==> config.mk <==
export PLATFORM = ihp-sg13g2
export DESIGN_NAME = ps2_rx_control
export DESIGN_NICKNAME = d
export VERILOG_FILES = /design/src/rtl/ps2_rx_control.sv
export SDC_FILE = /design/constraint.sdc
export NUM_CORES = 1
export LEC_CHECK = 0
export BUFFER_PORTS_ARGS = -buffer_cell sg13g2_buf_1
export CORE_MARGIN = 20
export CORE_UTILIZATION = 50
export CTS_CLUSTER_DIAMETER = 150
export DETAILED_ROUTE_END_ITERATION = 8
export PLACE_DENSITY = 0.73
export SLEW_MARGIN = 5
export SYNTH_ARGS = -nofsm -noshare
export SYNTH_HDL_FRONTEND = slang
export SYNTH_SLANG_ARGS = --single-unit
==> constraint.sdc <==
create_clock -name Clk -period 1.13 [get_ports Clk]
set_clock_uncertainty 0.05 [all_clocks]
set_input_delay 0.226 -clock Clk [delete_from_list [all_inputs] [get_ports Clk]]
set_output_delay 0.226 -clock Clk [all_outputs]
set_load 0.01 [all_outputs]
==> src/rtl/ps2_rx_control.sv <==
// PS/2 receive front end: synchronises and de-glitches ClkKB/DataKB, and sequences
// the external frame capture stage (Load/New/Borrar) with a stalled-frame watchdog.
module ps2_rx_control #(
  parameter int SYNC_STAGES    = 2,
  parameter int FILTER_LEN     = 4,
  parameter int TIMEOUT_CYCLES = 100000
) (
  input  logic Clk,
  input  logic Reset,
  input  logic ClkKB,
  input  logic DataKB,
  input  logic EndTras,
  input  logic ParityCoherente,
  output logic DataKBSync,
  output logic Load,
  output logic New,
  output logic Borrar,
  output logic FrameError,
  output logic Busy
);

  // state      | meaning
  // S_IDLE     | waiting for the first falling ClkKB edge of a frame
  // S_RECV     | counting shift strobes, watchdog running
  // S_WAIT_END | capture stage registers EndTras for the 11th bit
  // S_CHECK    | judge frame: New or FrameError
  // S_CLEAR    | Borrar clears the capture stage bit counter
  typedef enum logic [2:0] {S_IDLE, S_RECV, S_WAIT_END, S_CHECK, S_CLEAR} state_t;

  localparam int FCW = $clog2(FILTER_LEN + 1);
  localparam int WDW = $clog2(TIMEOUT_CYCLES + 1);
  localparam logic [FCW-1:0] FILT_MAX = FCW'(FILTER_LEN);
  localparam logic [WDW-1:0] WD_MAX   = WDW'(TIMEOUT_CYCLES);
  localparam logic [3:0]     LAST_BIT = 4'd11;

  logic [SYNC_STAGES-1:0] clk_sync_q;
  logic [SYNC_STAGES-1:0] data_sync_q;
  logic [FCW-1:0]         filt_cnt_q, filt_cnt_d, filt_inc;
  logic                   filt_lvl_q, filt_lvl_d;
  logic                   filt_prev_q;
  logic                   fall_edge;
  state_t                 state_q, state_d;
  logic [3:0]             bit_cnt_q, bit_cnt_d, bit_inc;
  logic [WDW-1:0]         wd_q, wd_d, wd_inc;

  assign DataKBSync = data_sync_q[SYNC_STAGES-1];
  assign filt_inc   = filt_cnt_q + FCW'(1);
  assign fall_edge  = filt_prev_q & ~filt_lvl_q;
  assign bit_inc    = bit_cnt_q + 4'd1;
  assign wd_inc     = (wd_q == WD_MAX) ? wd_q : wd_q + WDW'(1);

  always_comb begin
    filt_cnt_d = '0;
    filt_lvl_d = filt_lvl_q;
    if (clk_sync_q[SYNC_STAGES-1] != filt_lvl_q) begin
      if (filt_inc == FILT_MAX) filt_lvl_d = ~filt_lvl_q;
      else                      filt_cnt_d = filt_inc;
    end
  end

  always_ff @(posedge Clk) begin
    if (Reset) begin
      clk_sync_q  <= '1;
      data_sync_q <= '1;
      filt_cnt_q  <= '0;
      filt_lvl_q  <= 1'b1;
      filt_prev_q <= 1'b1;
      state_q     <= S_IDLE;
      bit_cnt_q   <= '0;
      wd_q        <= '0;
    end else begin
      clk_sync_q  <= {clk_sync_q[SYNC_STAGES-2:0], ClkKB};
      data_sync_q <= {data_sync_q[SYNC_STAGES-2:0], DataKB};
      filt_cnt_q  <= filt_cnt_d;
      filt_lvl_q  <= filt_lvl_d;
      filt_prev_q <= filt_lvl_q;
      state_q     <= state_d;
      bit_cnt_q   <= bit_cnt_d;
      wd_q        <= wd_d;
    end
  end

  always_comb begin
    state_d    = state_q;
    bit_cnt_d  = bit_cnt_q;
    wd_d       = '0;
    Load       = 1'b0;
    New        = 1'b0;
    Borrar     = 1'b0;
    FrameError = 1'b0;
    Busy       = 1'b0;
    case (state_q)
      S_IDLE: begin
        if (fall_edge) begin
          Load      = 1'b1;
          bit_cnt_d = 4'd1;
          state_d   = S_RECV;
        end
      end
      S_RECV: begin
        Busy = 1'b1;
        // A falling edge in the same cycle as expiry keeps the frame alive.
        if (fall_edge) begin
          Load      = 1'b1;
          bit_cnt_d = bit_inc;
          if (bit_inc == LAST_BIT) state_d = S_WAIT_END;
        end else begin
          wd_d = wd_inc;
          if (wd_inc == WD_MAX) begin
            FrameError = 1'b1;
            state_d    = S_CLEAR;
          end
        end
      end
      S_WAIT_END: begin
        Busy    = 1'b1;
        state_d = S_CHECK;
      end
      S_CHECK: begin
        Busy = 1'b1;
        if (EndTras && ParityCoherente) New = 1'b1;
        else                            FrameError = 1'b1;
        state_d = S_CLEAR;
      end
      S_CLEAR: begin
        Borrar    = 1'b1;
        bit_cnt_d = '0;
        state_d   = S_IDLE;
      end
      default: state_d = S_IDLE;
    endcase
  end

endmodule

# == Word-level counts from Yosys, hierarchy flattened ==
# Index checks and enable logic that the tools add are counted.
# classes
addsub,3
muxes,19
reduce_logical,10
eq_ne,13
bitwise_logic,4
# op_table
op,n
$eq 17x17->1 const B,2
$add 17x1->17 const B,1
$mux 17,1
$mux 3,4
$pmux 3 s4,1
$pmux 4 s3,1
$mux 1,9
$reduce_or 3->1,3
$mux 4,2
$eq 3x2->1 const B,2
$eq 3x3->1 const B,2
$ne 3x3->1 const B,2
$reduce_and 3->1,2
$add 4x1->4 const B,1
$eq 4x4->1 const B,1
$ne 2x2->1 const B,2
$add 3x1->3 const B,1
$eq 3x1->1 const B,1
$logic_not 3->1,1
$not 1->1,3
$reduce_bool 3->1,1
$pmux 1 s2,1
$reduce_and 2->1,1
$reduce_or 2->1,1
3 further kinds,3
# totals
input_bits,6
reg_bits,33
word_cells,57
output_inout_bits,6

# == Logic depth before layout (Yosys ltp) ==
# Gate-level depths: netlist of run 1.
# logic_depth
ltp_word,6
depth_mapped,6
mapped_depth_nobuf,5

# == Worst setup path after synthesis of run 1 ==
# OpenSTA, ideal clock, no wires.
# synth_path
kind,reg2out
start,register wd_q[0]
end,output FrameError
stages_incl_launch_ff,7
required_ns,0.854
path_slack_ns,-0.084
n_path_buf,1
t_arrival_ns,0.938
cell_sequence,dfrbpq_1 > and4_1 > buf_8 > a21oi_2 > nor4_2 > nand4_1 > o21ai_1
# synth_via
elab_chain_len,6
elab_cells_between_ends,7
cone_classes,add/sub (1); eq/ne (2); mux (4)
# synth_lines
element,line_no,source
"start, declared",44,"logic [WDW-1:0] wd_q, wd_d, wd_inc;"
"start signal, assigned",79,wd_q <= wd_d;
$add 17x1->17 / $eq 17x17->1 (equally long branches),50,assign wd_inc = (wd_q == WD_MAX) ? wd_q : wd_q + WDW'(1);
$mux 17 *,50,
$eq 17x17->1 *,109,if (wd_inc == WD_MAX) begin
$mux 1 *,109,
$mux 1 *,103,if (fall_edge) begin
$pmux 1 s2 *,92,case (state_q)
"end, declared",18,"output logic FrameError,"
# Every way passes the cells marked *; elsewhere a longest branch is shown, timed or not.

# == Final worst setup path of run 1 ==
# Ends and elaborated chain as after synthesis.

==> metrics, run 1 <==
n_diodes 0; Tapcell Cnt 0; R2R Setup Slk -110 ps; fin cells 291; count of final hold-check violations 0; Post-Place Cells between 200 and 300; Leak Pwr approximately 120 nW; CTS Buffer Depth 2; max_cap viols 0; WHS Path Cells 2; share of the synthesized area in the top cell type 0.539; clk root buf buf_4; largest stage delay on the critical path around 220 ps; violated checks negative setup slack; fin area around 0.004 mm²; Global Route Usage Sum 0.0570; Worst Tran Pin Value ~210 ps; number of antenna violations at the first check in global routing 0; Crit-path slowest cell and4_2; final critical-path share of the clock period 1.29; Post-DP HPWL approximately 3700 µm; crit path launch type flip-flop; die width roughly 120 µm; placed cell area about 0.0036 mm²; kind of critical path flip-flop to primary output; GRT overflow 0; Hold Crit Endpoint clk_sync_q[0]; synth warn 1; Tmin final between 1000 and 1500 ps; Setup Viol. Count Final 12; WP data arrival roughly 1200 ps; # H-tree levels 3; Seq cells post-synth 33; crit path buf inv count 1; cell area after synthesis 0.00300 mm²; Max Clk Rate a little under 700 MHz; WL/cell 18.3 µm; Avg Inst Size Synth about 17 µm²; TritonRoute pass-1 iters 4; core outline area between 0.005 and 0.006 mm²; Reg clk slew, reported paths around 40 ps; status complete, but fails checks; top-count cell post-synth dfrbpq_1; ys flop type dfrbpq_1; WP data required 850 ps; fin nets ~290; reg2reg end wd_q[13]; PD cells roughly 550 mW/mm²; later-pin clock latency in the skew report about 220 ps; Critical R2R Launch wd_q[0]; DIE AREA 0.0138 mm²; clock sinks 33; Crit Path Max Fanout 4; critical path's top delay family simple AND/OR/NAND/NOR gates; first-pass GRT wire length between 8000 and 9000 µm; FP Rows 19; max_slew headroom 0.916; Initial DRC Count ~120; Routed Antenna Nets 0; Initial Util 0.541; die height between 100 and 150 µm; IO Count 12; Placement Setup Slack -123 ps; area delta synth->final 33.3%; setup TNS -824 ps; DR vias 1537; Worst Setup End Kind primary output; slack of the critical path -332 ps; largest area contributor in the netlist dfrbpq_1; number of global-route vias before repair about 1500; class of the worst hold path input port to flip-flop; Seq/Total Area, Yosys 0.539; largest net degree at the start of global routing 9; ranking of synthesized cells by area dfrbpq_1, nor2_1, xor2_1; pins over their fanout limit 0; RSZ-0062 raised after global routing true; synth cell count leaders dfrbpq_1, nor2_1, nand2_1, o21ai_1, xor2_1; Distinct cells, synth 29; Slew Viols, Final 0; gpl congestion around 0.47; Max VDD drop 3510 µV; HP Start ClkKB; IO buf count 11; R2R depth 8; Synth Instances about 170; CTS tree built; CP Cell Sequence and4_2, a21oi_2, nor4_2, nand4_1, o21ai_1, buf_2; share of post-route cells with drive strength above 1 0.162; Post-Route WL 5320 µm; Via density approximately 5.3; DRC viols 0; cts bufs inserted 9
## area by class of cell
type	count	area [µm²]
clock buffers	9	131
clock inverters	7	38.1
fillers	257	1550
inverters	5	27.2
multi-input cells	131	1360
flip-flops and latches	33	1630
tie cells	33	240
repair buffers	73	582
## stage by stage
step	hold WS, ps	util	power, W
floorplan	211	-	0.00160
global placement	219	0.647	0.00161
detailed placement	221	0.647	0.00161
CTS	113	0.702	0.00221
global route	107	0.721	0.00226
finish	121	0.721	0.00220
## cells in the final DEF (no fill, tap or decap), types with 2 or more instances in the layout
| cell type | Yosys | layout |
|---|---|---|
| nand4_1 | 7 | 7 |
| inv_1 | 5 | 12 |
| dfrbpq_1 | 33 | 28 |
| buf_1 | 1 | 58 |
| nor2_1 | 28 | 24 |
| dfrbpq_2 | 0 | 5 |
| buf_2 | 0 | 12 |
| tiehi | 1 | 33 |
| buf_4 | 1 | 11 |
| a22oi_1 | 2 | 2 |
| and2_1 | 5 | 5 |
| a21oi_1 | 6 | 6 |
| nand2_1 | 12 | 10 |
| nor2b_1 | 8 | 5 |
| or2_1 | 6 | 6 |
| nor4_2 | 3 | 4 |
| nor3_1 | 6 | 5 |
| xnor2_1 | 8 | 8 |
| o21ai_1 | 12 | 12 |
| nor2_2 | 0 | 4 |
| and4_2 | 1 | 2 |
| nand3_1 | 8 | 8 |
| nand2_2 | 1 | 3 |
| xor2_1 | 9 | 9 |
| nor2b_2 | 0 | 3 |
## sequential cells by signal (all words and copies together) (netlist names)
register and count:
bit_cnt_q 4, clk_sync_q 2, data_sync_q 2, filt_cnt_q 3
filt_lvl_q 1, filt_prev_q 1, state_q 3, wd_q 17
## cell families after synthesis
logic type | Yosys count | share of synthesized area
simple gates | 92 | 0.281
compound gates | 22 | 0.0713
other cells | 1 | 0.00242
buf+inv | 8 | 0.0242
xor+xnor | 17 | 0.0822
flops | 33 | 0.539
## worst max path at each step
stage / startpoint / endpoint / slack, ps / depth (start not counted)
2_1_floorplan: wd_q[3] / FrameError / -4 / 6
3_3_place_gp: wd_q[3] / FrameError / -70 / 6
3_5_place_dp: wd_q[10] / FrameError / -120 / 6
4_1_cts: wd_q[2] / FrameError / -350 / 6
5_1_grt: wd_q[3] / FrameError / -440 / 7
6_report: wd_q[0] / FrameError / -330 / 6
## per-layer routing
layer	GRT usage	routed length, µm	vias up	part of all wire
Metal3	0.0747	1910	48	0.36
Metal5	0	0	-	0
Metal4	0.00137	243	0	0.046
Metal1	-	-	819	-
Metal2	0.164	3160	670	0.59
## worst register-to-register path, stage by stage, from the launching register on
cell and delay (ps):
dfrbpq_2 190, buf_2 90, nand4_1 130, buf_2 130, buf_2 90, nor4_2 170
nand2_1 100, xor2_1 110, nor2_1 60
## where the power goes
group	switching [W]	internal [W]	total, W
logic	0.0000226	0.00000880	0.0000314
registers	0.00000157	0.00156	0.00156
clock network	0.000291	0.000310	0.000601
## timing repair
item | CTS | global route
setup endpoints to repair | 12 | 25
hold buffers | 0 | 0
pin swaps | 13 | 14
hold endpoints to repair | 0 | 0
resized for setup | 7 | 19
setup buffers | 14 | 9
cloned | 0 | 0
No activity file was read; power rests on OpenSTA's default activity.
==> inputs of run 2 (changes only) <==
- CORE_UTILIZATION: 50 -> 53
- PLACE_DENSITY: 0.73 -> unset
- PLACE_DENSITY_LB_ADDON: unset -> 0.2
==> metrics, run 2 (synthesis gave the netlist of run 1 again) <==
fin cells 279 (was 291); CTS Buffer Depth 2 (unchanged); max_cap viols 0 (unchanged); Post-Place Cells 251 (was 254); most frequent cells in the layout buf_1, tiehi, nor2_1 (was buf_1, tiehi, dfrbpq_1); Initial Util 0.558 (was 0.541); switching part of the total 0.139 (was 0.144); Routed Antenna Nets 0 (unchanged); area delta synth->final 31.5% (was 33.3%); Regs by FF count wd_q: 17 flops, bit_cnt_q: 4 flops (unchanged); Crit Path Max Fanout 4 (unchanged); CTS tree built (unchanged); largest net degree at the start of global routing 9 (unchanged); Leak Pwr 111 nW (was 118 nW); Max Clk Rate 684 MHz (about the same); core outline area 0.00538 mm² (was 0.00555 mm²); Design Power 0.00219 W (was 0.00220 W); pins over their fanout limit 0 (unchanged); WP data required 850 ps (about the same); Int Pwr 0.00188 W (about the same); slack of the critical path -331 ps (was -332 ps); Post-Route WL 4970 µm (was 5320 µm); class of the worst hold path input port to flip-flop (unchanged); Tapcell Cnt 0 (unchanged); WL/cell 17.8 µm (was 18.3 µm); violated checks negative setup slack (unchanged); Top reg by flops wd_q (unchanged); Reg clk slew, reported paths 40 ps (about the same); Max VDD drop 13500 µV (was 3510 µV); IO Count 12 (unchanged); first-pass GRT wire length 8300 µm (was 8810 µm); cts bufs inserted 9 (unchanged); RSZ-0062 raised after global routing true (unchanged); die height 115 µm (was 117 µm); final critical-path share of the clock period 1.29 (about the same); later-pin clock latency in the skew report 220 ps (about the same); Post-DP HPWL 3700 µm (was 3690 µm); DR vias 1469 (was 1537); FP Rows 19 (unchanged); commonest non-fill, non-tap cell in the layout buf_1 (unchanged); Global Route Usage Sum 0.0558 (was 0.0570); die width 115 µm (was 117 µm); fin nets 280 (was 292); crit path launch type flip-flop (unchanged); DRC viols 0 (unchanged); number of antenna violations at the first check in global routing 0 (unchanged); kind of critical path flip-flop to primary output (unchanged); Slew Viols, Final 0 (unchanged); clock sinks 33 (unchanged); fin area 0.00395 mm² (was 0.00400 mm²); Worst Tran Pin Value 268 ps (was 211 ps); Via density 5.27 (was 5.28); PD cells 554 mW/mm² (was 549 mW/mm²); Flop pwr share 0.716 (was 0.712); logic gate share of total power 0.014 (about the same); setup TNS -881 ps (was -824 ps); DIE AREA 0.0133 mm² (was 0.0138 mm²); GRT overflow 0 (unchanged); WP data arrival 1190 ps (about the same); share of post-route cells with drive strength above 1 0.168 (was 0.162); placed cell area 0.00356 mm² (was 0.00359 mm²); Clock Power Share 0.270 (was 0.274); Psw 0.000304 W (was 0.000315 W); Initial DRC Count 86 (was 119); count of final hold-check violations 0 (unchanged); gpl congestion 0.523 (was 0.471); Tmin final 1460 ps (about the same); clk root buf buf_4 (unchanged); Setup Viol. Count Final 8 (was 12); IO buf count 11 (unchanged); max_slew headroom 0.893 (was 0.916); number of global-route vias before repair 1455 (was 1529); # H-tree levels 3 (unchanged); max FFs per register 17 (unchanged); status complete, but fails checks (unchanged); Worst Setup End Kind primary output (unchanged); TritonRoute pass-1 iters 4 (unchanged); n_diodes 0 (unchanged)
[run 2: layer usage]
metal | routed length (µm) | track usage
Metal2 | 2860 | 0.155
Metal3 | 2000 | 0.0785
Metal4 | 107 | 0
Metal5 | 0 | 0
[run 2: critical path: stages (launching register included)]
cell	delay, ps
dfrbpq_2	200
and4_2	200
buf_2	100
nand2_1	70
o21ai_1	60
nand4_1	170
o21ai_1	70
buf_2	100
[run 2: area by class of cell]
class | instances | area (µm²)
Sequential cell | 33 | 1630
Fill cell | 245 | 1430
Multi-Input combinational cell | 131 | 1350
Timing Repair Buffer | 61 | 533
Tie cell | 33 | 240
Clock buffer | 9 | 131
Clock inverter | 7 | 38.1
Inverter | 5 | 27.2
[run 2: path summary, 6_finish.rpt]
kind	endpoint	slack, ps	cells after the start	start
setup / recovery	FrameError	-330	7	wd_q[2]
hold / removal	clk_sync_q[0]	120	2	ClkKB
setup reg to reg	wd_q[11]	-180	8	wd_q[2]
hold reg to reg	clk_sync_q[1]	230	1	clk_sync_q[0]
[run 2: per-stage QoR]
stage | utilization | worst slack (ps) | hold slack, ps
global route | 0.734 | -457 | 94.2
detailed placement | 0.663 | -160 | 221
global placement | 0.663 | -93.8 | 218
floorplan | - | -3.57 | 211
finish | 0.734 | -331 | 119
CTS | 0.712 | -373 | 110
[run 2: power by group through the flow]
stage / Clock, W / Sequential (W) / Combinational (W)
detailed placement: 0 / 0.00158 / 0.0000288
finish: 0.000590 / 0.00156 / 0.0000315
global route: 0.000671 / 0.00156 / 0.0000364
global placement: 0 / 0.00158 / 0.0000284
CTS: 0.000607 / 0.00156 / 0.0000290
floorplan: 0 / 0.00158 / 0.0000204
[run 2: repair_timing]
item                                    in CTS  in global routing
hold buffers                                 0                  0
setup buffers                                7                  5
endpoints found under the setup margin      12                 25
gates resized for setup                      9                 18
gates cloned                                 0                  0
pin swaps                                   16                 10
==> inputs of run 3 (changes only) <==
- CTS_CLUSTER_DIAMETER: 150 -> 120
- PLACE_DENSITY_LB_ADDON: 0.2 -> 0.08
==> metrics, run 3 (synthesis gave the netlist of run 1 again) <==
status complete, but fails checks (unchanged); violated checks negative setup slack (unchanged); fin area 0.00388 mm² (was 0.00395 mm²); crit path launch type flip-flop (unchanged); Routed Antenna Nets 0 (unchanged); most frequent cells in the layout buf_1, tiehi, dfrbpq_1 (was buf_1, tiehi, nor2_1); CTS Buffer Depth 2 (unchanged); core outline area 0.00538 mm² (unchanged); max_cap viols 0 (unchanged); WP data required 850 ps (about the same); busiest grt layer Metal2 (unchanged); Post-Place Cells 254 (was 251); Worst Setup End Kind primary output (unchanged); Tapcell Cnt 0 (unchanged); die height 115 µm (unchanged); number of antenna violations at the first check in global routing 0 (unchanged); TritonRoute pass-1 iters 5 (was 4); largest net degree at the start of global routing 9 (unchanged); Metal4 WL post-DR 220 µm (was 107 µm); Max VDD drop 7450 µV (was 13500 µV); Tmin final 1470 ps (was 1460 ps); CTS Hold Bufs 0 (unchanged); Hold Crit Endpoint clk_sync_q[0] (unchanged); commonest non-fill, non-tap cell in the layout buf_1 (unchanged); Regs by FF count wd_q: 17 flops, bit_cnt_q: 4 flops (unchanged); Initial Util 0.558 (unchanged); GRT overflow 0 (unchanged); n_diodes 0 (unchanged); number of global-route vias before repair 1482 (was 1455); R2R Setup Slk -180 ps (about the same); Critical R2R Launch wd_q[3] (was wd_q[2]); DIE AREA 0.0133 mm² (unchanged); kind of critical path flip-flop to primary output (unchanged); IO Count 12 (unchanged); fin cells 281 (was 279); Setup Viol. Count Final 11 (was 8); reg2reg end state_q[0] (was wd_q[11]); area delta synth->final 29.3% (was 31.5%); Post-Route WL 4780 µm (was 4970 µm); FILL cells 262 (was 245); Top reg by flops wd_q (unchanged); GR Util Metal4 0.00142 (was 0); max_slew headroom 0.913 (was 0.893); RSZ-0062 raised after global routing true (unchanged); DRT Metal2 WL 2690 µm (was 2860 µm); hold slack 118 ps (was 119 ps); clock sinks 33 (unchanged); Leak Pwr 110 nW (was 111 nW); die width 115 µm (unchanged); first-pass GRT wire length 8140 µm (was 8300 µm); GR Layer Usage Metal2 0.140 (was 0.155); DRC viols 0 (unchanged); gpl congestion 0.485 (was 0.523); Slew Viols, Final 0 (unchanged); Design Power 0.00218 W (was 0.00219 W); WHS Path Cells 2 (unchanged); Initial DRC Count 64 (was 86); clk root buf buf_4 (unchanged); share of post-route cells with drive strength above 1 0.132 (was 0.168); count of final hold-check violations 0 (unchanged); Worst Tran Pin Value 218 ps (was 268 ps); Global Route Usage Sum 0.0540 (was 0.0558); max FFs per register 17 (unchanged); Reg clk slew, reported paths 40 ps (about the same); FP Rows 19 (unchanged); Max Clk Rate 680 MHz (was 684 MHz); Final Core Density 0.722 (was 0.734); fin nets 282 (was 280); HP Start ClkKB (unchanged); # H-tree levels 3 (unchanged); routed wl Metal3 1870 µm (was 2000 µm); class of the worst hold path input port to flip-flop (unchanged); PD cells 563 mW/mm² (was 554 mW/mm²); DR vias 1462 (was 1469); IO buf count 11 (unchanged); Crit Path Max Fanout 4 (unchanged); final critical-path share of the clock period 1.30 (was 1.29); cts bufs inserted 9 (unchanged); Via density 5.20 (was 5.27); placed cell area 0.00358 mm² (was 0.00356 mm²); WL/cell 17.0 µm (was 17.8 µm); GR Layer Usage Metal3 0.0822 (was 0.0785); WP data arrival 1200 ps (was 1190 ps); R2R depth 9 (was 8); pins over their fanout limit 0 (unchanged); later-pin clock latency in the skew report 220 ps (about the same); CTS tree built (unchanged); Post-DP HPWL 3570 µm (was 3700 µm); slack of the critical path -341 ps (was -331 ps)
[run 3: worst max-delay path: stages (launching register included)]
cell and delay [ps]:
dfrbpq_2 200, and4_2 220, a21oi_2 80, nor4_2 140, nand4_1 160, o21ai_1 70
buf_2 100
[run 3: worst max-delay path by stage]
stage / start / endpoint / slack, ps
after floorplan: wd_q[3] / FrameError / -4
after global placement: wd_q[3] / FrameError / -100
after detailed placement: wd_q[3] / FrameError / -140
after CTS: wd_q[2] / FrameError / -330
after global routing: wd_q[3] / FrameError / -450
final: wd_q[3] / FrameError / -340
[run 3: stage by stage]
step | setup TNS, ps | setup WS [ps]
final | -1040 | -341
after global routing | -2110 | -455
after CTS | -999 | -328
after detailed placement | -696 | -143
after global placement | -364 | -95.3
after floorplan | -3.57 | -3.57
[run 3: routing by layer]
metal,up-vias,part of all wire
Metal3,45,0.39
Metal4,0,0.046
Metal1,796,-
Metal2,621,0.56
Metal5,-,0
[run 3: power by group]
group / switching (W) / internal, W
sequential: 0.00000168 / 0.00156
clock: 0.000279 / 0.000310
combinational: 0.0000221 / 0.00000881
[run 3: cell type report]
type	count	area (µm²)	share of cell area
clock buffer	9	131	0.0337
tie	33	240	0.0617
sequential	33	1620	0.418
clock inverter	7	38.1	0.00982
multi-input combinational	131	1340	0.345
inverter	5	27.2	0.00701
timing repair buffer	63	481	0.124
[run 3: what timing repair did]
action	CTS	global route
pin swaps	5	3
endpoints found under the setup margin	12	21
setup buffers	11	5
gates resized for setup	8	7
